### config.mk
export PLATFORM = ihp-sg13g2
export DESIGN_NAME = if_id_stall_ctrl
export DESIGN_NICKNAME = d
export VERILOG_FILES = /design/src/rtl/if_id_stall_ctrl.sv
export SDC_FILE = /design/constraint.sdc
export NUM_CORES = 1
export LEC_CHECK = 0
export ABC_AREA = 0
export BUFFER_PORTS_ARGS = -buffer_cell sg13g2_buf_2
export CAP_MARGIN = 40
export CORE_MARGIN = 35
export CORE_UTILIZATION = 46
export CTS_CLUSTER_SIZE = 7
export DETAILED_ROUTE_END_ITERATION = 10
export GPL_ROUTABILITY_DRIVEN = 0
export GPL_TIMING_DRIVEN = 0
export PLACE_DENSITY = 0.78
export SLEW_MARGIN = 20
export SYNTH_ARGS = -nofsm -noshare
export SYNTH_HDL_FRONTEND = slang
export SYNTH_SLANG_ARGS = --single-unit
### constraint.sdc
create_clock -name clk -period 2 [get_ports clk]
set_input_delay 0.1 -clock clk [delete_from_list [all_inputs] [get_ports clk]]
set_output_delay 0.1 -clock clk [all_outputs]
set_load 0.01 [all_outputs]
### src/rtl/if_id_stall_ctrl.sv
`default_nettype none
// ============================================================================
// Module   : if_id_stall_ctrl
// Purpose  : IF/ID pipeline register with stall / branch-wait / flush control.
//            Holds the fetched instruction while hazard detection requests a
//            stall. It waits for a control-flow instruction to resolve in EX,
//            flushes the wrong-path fetch on a taken redirect, and keeps
//            saturating stall and flush statistics.
// Ports    : clk, rst                 - clock, async active-high reset
//            if_pc, if_instruction,
//            if_valid                 - fetch stage outputs
//            holdpc                   - stall request from hazard detection
//            ex_branch_resolved/taken - control-flow resolution from EX
//            if_id_pc/instruction/
//            valid                    - registered IF/ID contents
//            pc_write_en              - fetch PC update enable (combinational)
//            id_ex_bubble             - force NOP into ID/EX (combinational)
//            state                    - FSM state (RUN=0, WAIT_BR=1, FLUSH=2)
//            stall_count, flush_count - saturating statistics counters
//            br_timeout_err           - sticky branch-wait timeout flag
// Revision : 1.0 - initial release
// ============================================================================
module if_id_stall_ctrl #(
   parameter logic [31:0] NOP_INSTR  = 32'h00000013,
   parameter int          BR_TIMEOUT = 8,
   parameter int          CNT_W      = 16
) (
   input  logic             clk,
   input  logic             rst,
   input  logic [31:0]      if_pc,
   input  logic [31:0]      if_instruction,
   input  logic             if_valid,
   input  logic             holdpc,
   input  logic             ex_branch_resolved,
   input  logic             ex_branch_taken,
   output logic [31:0]      if_id_pc,
   output logic [31:0]      if_id_instruction,
   output logic             if_id_valid,
   output logic             pc_write_en,
   output logic             id_ex_bubble,
   output logic [1:0]       state,
   output logic [CNT_W-1:0] stall_count,
   output logic [CNT_W-1:0] flush_count,
   output logic             br_timeout_err
);

   // Timer holds 0 .. BR_TIMEOUT-1 while waiting; one spare bit keeps the
   // width legal for BR_TIMEOUT = 1.
   localparam int                TMR_W      = $clog2(BR_TIMEOUT + 1);
   localparam logic [TMR_W-1:0]  c_tmr_last = TMR_W'(BR_TIMEOUT - 1);
   localparam logic [CNT_W-1:0]  c_cnt_max  = '1;

   typedef enum logic [1:0] {
      RUN     = 2'd0,
      WAIT_BR = 2'd1,
      FLUSH   = 2'd2
   } state_t;

   state_t           r_state;
   logic [31:0]      r_pc;
   logic [31:0]      r_instr;
   logic             r_valid;
   logic [TMR_W-1:0] r_timer;
   logic [CNT_W-1:0] r_stall_cnt;
   logic [CNT_W-1:0] r_flush_cnt;
   logic             r_br_err;

   logic             w_is_cf;
   logic             w_run_go;
   logic             w_pc_write_en;
   logic             w_id_ex_bubble;

   // Branch, jalr and jal all redirect fetch; decided on opcode[6:2] only.
   assign w_is_cf = (r_instr[6:2] == 5'b11000) ||
                    (r_instr[6:2] == 5'b11001) ||
                    (r_instr[6:2] == 5'b11011);

   // Normal advancing cycle: RUN with no stall request.
   assign w_run_go = (r_state == RUN) && !holdpc;

   // FLUSH lets the redirected PC advance while still bubbling ID/EX.
   // Reset forces the safe combination (PC frozen, bubble) immediately.
   assign w_pc_write_en  = !rst && (w_run_go || (r_state == FLUSH));
   assign w_id_ex_bubble = rst || !w_run_go;

   always_ff @(posedge clk or posedge rst) begin
      if (rst) begin
         r_state     <= RUN;
         r_pc        <= 32'd0;
         r_instr     <= NOP_INSTR;
         r_valid     <= 1'b0;
         r_timer     <= '0;
         r_stall_cnt <= '0;
         r_flush_cnt <= '0;
         r_br_err    <= 1'b0;
      end else begin
         if (!w_pc_write_en && (r_stall_cnt != c_cnt_max)) begin
            r_stall_cnt <= r_stall_cnt + 1'b1;
         end

         case (r_state)
            RUN: begin
               if (!holdpc) begin
                  if (if_valid) begin
                     r_pc    <= if_pc;
                     r_instr <= if_instruction;
                     r_valid <= 1'b1;
                  end else begin
                     r_instr <= NOP_INSTR;
                     r_valid <= 1'b0;
                  end
                  // The instruction leaving ID is control flow: freeze
                  // fetch until EX tells us where to go.
                  if (r_valid && w_is_cf) begin
                     r_state <= WAIT_BR;
                     r_timer <= '0;
                  end
               end
            end

            WAIT_BR: begin
               r_timer <= r_timer + 1'b1;
               // Resolution beats the timeout when both land together.
               if (ex_branch_resolved) begin
                  if (ex_branch_taken) begin
                     r_state <= FLUSH;
                     if (r_flush_cnt != c_cnt_max) begin
                        r_flush_cnt <= r_flush_cnt + 1'b1;
                     end
                  end else begin
                     r_state <= RUN;
                  end
               end else if (r_timer == c_tmr_last) begin
                  r_state  <= RUN;
                  r_br_err <= 1'b1;
               end
            end

            FLUSH: begin
               // Fall-through instruction is on the wrong path: squash it.
               r_instr <= NOP_INSTR;
               r_valid <= 1'b0;
               r_state <= RUN;
            end

            default: begin
               r_state <= RUN;
            end
         endcase
      end
   end

   assign if_id_pc          = r_pc;
   assign if_id_instruction = r_instr;
   assign if_id_valid       = r_valid;
   assign pc_write_en       = w_pc_write_en;
   assign id_ex_bubble      = w_id_ex_bubble;
   assign state             = r_state;
   assign stall_count       = r_stall_cnt;
   assign flush_count       = r_flush_cnt;
   assign br_timeout_err    = r_br_err;

endmodule
`default_nettype wire

==> reports/qor.yml, run 1 <==
outcome:
  outcome: "complete, but fails checks"
  violations: "max-fanout violations"
finish:
  instances_no_fill: 701
  layout_common_cells: "buf_2 (175), dfrbpq_1 (104), dlygate4sd3_1 (65)"
  nets: 765
  area_growth_pct: 39.7
  antenna_cells: 0
  mostFrequentLayoutCell: "buf_2"
  fin_area_um2: 11500
  drive_gt1_share_pct: 29.0
worst_setup_path:
  end_kind: "flip-flop"
  cp_max_fo: 8
  cp.arrival_ns: 1.88
  rrSetupSlack_ns: 0.34
  reg2reg_from: "state[0]$_DFFE_PP0P_"
  reg2reg_depth: 6
  crit_type: "flip-flop to flip-flop"
  worstSetupStartpointType: "flip-flop"
  r2r_end: "flush_count[13]$_DFFE_PP0P_"
  required_ns: 2.22
route:
  drc: 0
  vias: 4024
  vias_per_cell: 5.74
  first_pass_iters: 4
  first_iter_violations: 310
  ant_nets: 0
  routed_wl_mm: 22.9
  drt-wirelength-per-cell_um: 32.7
synthesis:
  syn_nets: 481
  yosys_register_bits: 104
  yosysSeqAreaShare_pct: 62.1
  ys_warn_count: 1
  synthMuxAreaShare_pct: 8.62
  synth_xor_xnor_area_share_pct: 1.42
  synth_comb_area_leader: "simple AND/OR/NAND/NOR gates"
  synth_simple_gate_area_share_pct: 14.4
  synth_compound_area_share_pct: 8.64
  syn_avg_cell_area_um2: 20.0
  yosysUniqueCellTypes: 31
  synthCells: 411
  syn_area_um2: 8210
grt:
  grt_max_degree: 17
  grt_overflow: 0
  grt_pass1_wl_mm: 32.5
  antenna_found_initial: 0
  grt_pass1_vias: 4184
  grt_use_total_pct: 7.11
pwr:
  swShare_pct: 19.6
  internal-power_mw: 4.13
  comb_power_share_pct: 14.8
  power_frac_seq_pct: 63.6
  peakVddDrop_mv: 9.54
  clock_power_share_pct: 21.7
  p_per_area_nw_per_um2: 449
  power.switching_mw: 1.01
  p_leak_nw: 459
sta:
  post-route-period-util_pct: 83.2
  setup_ws_ns: 0.336
  fin_tns_setup_ns: 0
  finalClockSkew_ns: 0.00215
  hold_viol: 0
  drv_fanout: 1
  tightest_slew_ns: 0.333
  clock.fmax_mhz: 601
  drv_slew: 0
  setup_viol: 0
  layout_min_cycle_time_ns: 1.66
  rsz0062_at_grt: "no"
  slew-limit-headroom_pct: 86.7
clock_network:
  cts_max_level: 4
  cts_resized: 0
  root_buffer: "buf_4"
  cts_sinks: 104
  cts_setup_buffers: 0
  clock_latency_ns: 0.33
  hold_buffers: 65
  clk_path_buf_depth: 2
  cts_tree: "built"
  clk_pin_slew_ns: 0.04
  cts_inserted_buffers: 17
placed_design:
  post-place-ws_ns: 0.361
  placedCellCount: 611
  place_area_um2: 9970
  dp_hpwl_mm: 17.4
  io_buffers: 170
die:
  die_h_um: 204
  dieArea_um2: 41400
  core_um2: 17100
  die_w_um: 204
  rows: 34
  boundaryPins: 172
  floorplan.initialDensity_pct: 47.9
  tapCellCount: 0
worst_hold_path:
  whs_endpoint: "if_id_instruction[27]$_DFFE_PP0P_"
  holdCritStartpoint: "holdpc"
  hold_path_class: "input port to flip-flop"
  hold_depth: 3
run:
  drv_cap: 0
## power by group through the flow
stage	Sequential, mW	Clock, mW	Combinational [mW]
detailed placement	3.29	0	0.683
global route	3.29	1.21	0.825
global placement	3.29	0	0.651
floorplan	3.32	0	0.280
CTS	3.27	1.15	0.761
finish	3.27	1.11	0.759
## final cells by class
class                           instances  area [µm²]
Buffer                                 13         171
Timing Repair Buffer                  265        2820
Fill cell                             740        5680
Multi-Input combinational cell        253        2720
Clock buffer                           17         392
Inverter                               41         225
Clock inverter                          8        43.5
Sequential cell                       104        5090
## per-layer routing
metal	track usage (%)	wire, µm	part of all wire [%]
Metal3	11.9	10800	47
Metal5	0	0	0
Metal4	0.218	553	2.4
Metal2	16.8	11600	51
## cells in the mapped netlist (all sizes together)
library cell,n,share of area (%)
dfrbpq,104,62
nand2,48,4.2
inv,41,2.7
o21ai,41,4.5
mux2,39,8.6
a21oi,25,2.8
nor2,17,1.5
buf,13,2.1
and2,12,1.3
nor4,10,1.7
nand3,9,0.99
nand2b,8,0.88
nand4,7,0.93
nor3,6,0.66
xor2,6,1.1
a22oi,5,0.66
a21o,4,0.62
and4,4,0.71
nor2b,3,0.38
nand3b,2,0.31
or4,2,0.35
xnor2,2,0.35
and3,1,0.15
or2,1,0.11
or3,1,0.15
## registers in the layout (all words and copies together) (netlist names)
register / count
br_timeout_err: 1
flush_count: 16
if_id_instruction: 32
if_id_pc: 32
if_id_valid: 1
r_timer: 4
stall_count: 16
state: 2
## worst max-delay path by stage
stage                               from                     endpoint  slack, ns  cells after the start
detailed placement  state[0]$_DFFE_PP0P_  flush_count[13]$_DFFE_PP0P_       0.36                      6
global route        state[0]$_DFFE_PP0P_  flush_count[13]$_DFFE_PP0P_       0.20                      6
global placement                     rst                 id_ex_bubble       0.34                      4
floorplan                            rst                 id_ex_bubble       0.75                      2
finish              state[0]$_DFFE_PP0P_  flush_count[13]$_DFFE_PP0P_       0.34                      6
CTS                 state[0]$_DFFE_PP0P_  flush_count[13]$_DFFE_PP0P_       0.34                      6
## critical path, cell delays in order, from the launching register on
cell      delay, ns
dfrbpq_1       0.29
buf_16         0.12
buf_1          0.17
nor2b_2        0.19
nand4_1        0.33
nor3_1         0.25
mux2_1         0.21
## logic make-up after synthesis
group / after synthesis
AO/OA/AOI/OAI: 75
AND/OR/NAND/NOR: 131
XOR/XNOR: 8
buffers and inverters: 54
multiplexers: 39
flip-flops: 104
## stage by stage
step           util, %  hold slack, ns  power (mW)
6_report          66.9          0.0531        5.14
5_1_grt           66.9          0.0551        5.33
4_1_cts           66.9          0.0322        5.18
3_5_place_dp      58.1           0.251        3.98
3_3_place_gp      56.9           0.244        3.94
2_1_floorplan        -           0.181        3.60
Note: power is estimated with default switching activity, not from simulation.
==> run 2: changes to the inputs <==
clock period = 1.3 ns   (was 2 ns; I/O delays follow)
==> run 2 against run 1 <==
Effect of this change: clock power grew 55%; critical endpoint is now flush_count[10]$_DFFE_PP0P_; worst hold slack lost 0.021 ns; via count up 3.5%; non-clock buffer count up 17; combinational power is 55% higher; core utilization grew 1.6 points; critical path type unchanged; design area grew 2.4%; the flow still finishes with violations (max-fanout violations); worst setup slack got worse by 0.27 ns.
==> reports/qor.yml, run 2 (synthesis gave the netlist of run 1 again) <==
clock_network:
  clk_path_buf_depth: 2  # unchanged
  cts_tree: "built"
  cts_sinks: 104  # unchanged
  cts_max_level: 4  # unchanged
  cts_inserted_buffers: 17  # unchanged
  clk_pin_slew_ns: 0.04  # about the same
  root_buffer: "buf_4"
  clock_latency_ns: 0.33  # about the same
outcome:
  violations: "max-fanout violations"
  outcome: "complete, but fails checks"
route:
  wl_metal3_mm: 10.8  # +0.58%
  first_pass_iters: 4  # unchanged
  vias_per_cell: 5.80  # +1.0%
  routed_wl_mm: 23.5  # +2.4%
  wl_metal2_mm: 12.0  # +3.5%
  ant_nets: 0  # unchanged
  drt-wirelength-per-cell_um: 32.7  # about the same
  vias: 4164  # +3.5%
  drc: 0  # unchanged
  metal4_length_um: 633  # +14%
  first_iter_violations: 296  # -4.5%
sta:
  fin_tns_setup_ns: 0  # unchanged
  post-route-period-util_pct: 95.1  # +12 points
  hold_viol: 0  # unchanged
  rsz0062_at_grt: "yes"
  setup_ws_ns: 0.0633  # -0.272 ns
  drv_fanout: 1  # unchanged
  tightest_slew_ns: 0.248  # -0.0845 ns
  finalClockSkew_ns: 0.00362  # +0.00147 ns
  drv_slew: 0  # unchanged
  clock.fmax_mhz: 809  # +35%
  fin_hold_ws_ns: 0.0326  # -0.0205 ns
  setup_viol: 0  # unchanged
  layout_min_cycle_time_ns: 1.24  # -0.428 ns
  slew-limit-headroom_pct: 90.1  # +3.4 points
run:
  drv_cap: 0  # unchanged
finish:
  mostFrequentLayoutCell: "buf_2"
  area_growth_pct: 43.0
  postLayoutCoreUtil_pct: 68.4  # +1.6 points
  layout_common_cells: "buf_2 (183), dfrbpq_1 (103), dlygate4sd3_1 (66)"
  fill_cells: 724  # -2.2%
  nets: 782  # +2.2%
  multi_input_comb_area_um2: 2750  # +1.2%
  antenna_cells: 0  # unchanged
  drive_gt1_share_pct: 31.2  # +2.2 points
  final-seq-area_um2: 5100  # about the same
worst_setup_path:
  crit_type: "flip-flop to flip-flop"
  end_kind: "flip-flop"
  required_ns: 1.52  # -0.70 ns
  cp_max_fo: 5  # -3
  worstSetupStartpointType: "flip-flop"
  cp.arrival_ns: 1.45  # -0.43 ns
placed_design:
  dp_hpwl_mm: 17.4  # unchanged
  io_buffers: 170  # unchanged
  post-place-ws_ns: -0.339  # -0.700 ns
die:
  rows: 34  # unchanged
  core_um2: 17100  # unchanged
  die_w_um: 204  # unchanged
  boundaryPins: 172  # unchanged
  floorplan.initialDensity_pct: 47.9  # unchanged
  die_h_um: 204  # unchanged
  tapCellCount: 0  # unchanged
  dieArea_um2: 41400  # unchanged
grt:
  grt_util_metal3_pct: 12.0  # +0.099 points
  grt_overflow: 0  # unchanged
  grt_use_total_pct: 7.19  # +0.085 points
  use_metal4_pct: 0  # -0.22 points
  grt_pass1_vias: 4223  # +0.93%
  top_usage_layer: "Metal2"
  use_metal2_pct: 17.3  # +0.48 points
  antenna_found_initial: 0  # unchanged
  grt_max_degree: 17  # unchanged
  grt_pass1_wl_mm: 33.1  # +1.8%
pwr:
  peakVddDrop_mv: 14.8  # +55%
  p_leak_nw: 448  # -2.4%
  p_per_area_nw_per_um2: 676  # +51%
  p_total_mw: 7.94  # +54%
worst_hold_path:
  hold_path_class: "input port to flip-flop"
-- run 2: stage by stage --
stage | instance area (µm²) | std cells
2_1_floorplan | 8210 | 411
3_3_place_gp | 9750 | 581
3_5_place_dp | 9970 | 611
4_1_cts | 11500 | 705
5_1_grt | 11700 | 718
6_report | 11700 | 718
-- run 2: what timing repair did --
| item | CTS | global route |
|---|---|---|
| setup buffers | 3 | 13 |
| hold buffers | 66 | 0 |
| cloned | 0 | 0 |
| gates resized for setup | 12 | 13 |
| endpoints found under the setup margin | 55 | 54 |
| hold endpoints to repair | 66 | 0 |
| pin swaps | 1 | 5 |
-- run 2: power breakdown --
group	switching, mW	internal [mW]
Sequential	0.219	4.82
Combinational	0.577	0.605
Clock	0.775	0.947
-- run 2: worst max-delay path: stages, from the launching register on --
cell and delay [ns]:
dfrbpq_2 0.23, buf_16 0.09, buf_16 0.06, nor2b_2 0.11, nand4_1 0.13, buf_4 0.12
buf_8 0.07, nor4_2 0.16, buf_1 0.12, a21oi_2 0.03
-- run 2: area by class of cell --
type | count | area share (%)
flip-flops and latches | 104 | 43.4
repair buffers | 282 | 26.0
multi-input cells | 253 | 23.4
clock buffers | 17 | 3.34
inverters | 41 | 1.92
plain buffers | 13 | 1.50
clock inverters | 8 | 0.371
-- run 2: path summary, 6_finish.rpt --
kind | from | to | slack (ns) | cells past startpoint
max in group asynchronous | rst | if_id_pc[30]$_DFFE_PP0P_ | 0.43 | 6
min in group asynchronous | rst | if_id_instruction[22]$_DFFE_PP0P_ | 0.29 | 4
worst min-delay path | holdpc | if_id_instruction[30]$_DFFE_PP0P_ | 0.03 | 3
worst max register to register | state[0]$_DFFE_PP0P_ | flush_count[10]$_DFFE_PP0P_ | 0.06 | 9
worst min register to register | if_id_instruction[26]$_DFFE_PP0P_ | if_id_instruction[26]$_DFFE_PP0P_ | 0.28 | 2
worst max-delay path | state[0]$_DFFE_PP0P_ | flush_count[10]$_DFFE_PP0P_ | 0.06 | 9
-- run 2: routing by layer --
layer	vias to the layer above	share of wire (%)
Metal1	2090	-
Metal2	1958	51
Metal3	112	46
Metal4	4	2.7
Metal5	-	0.055
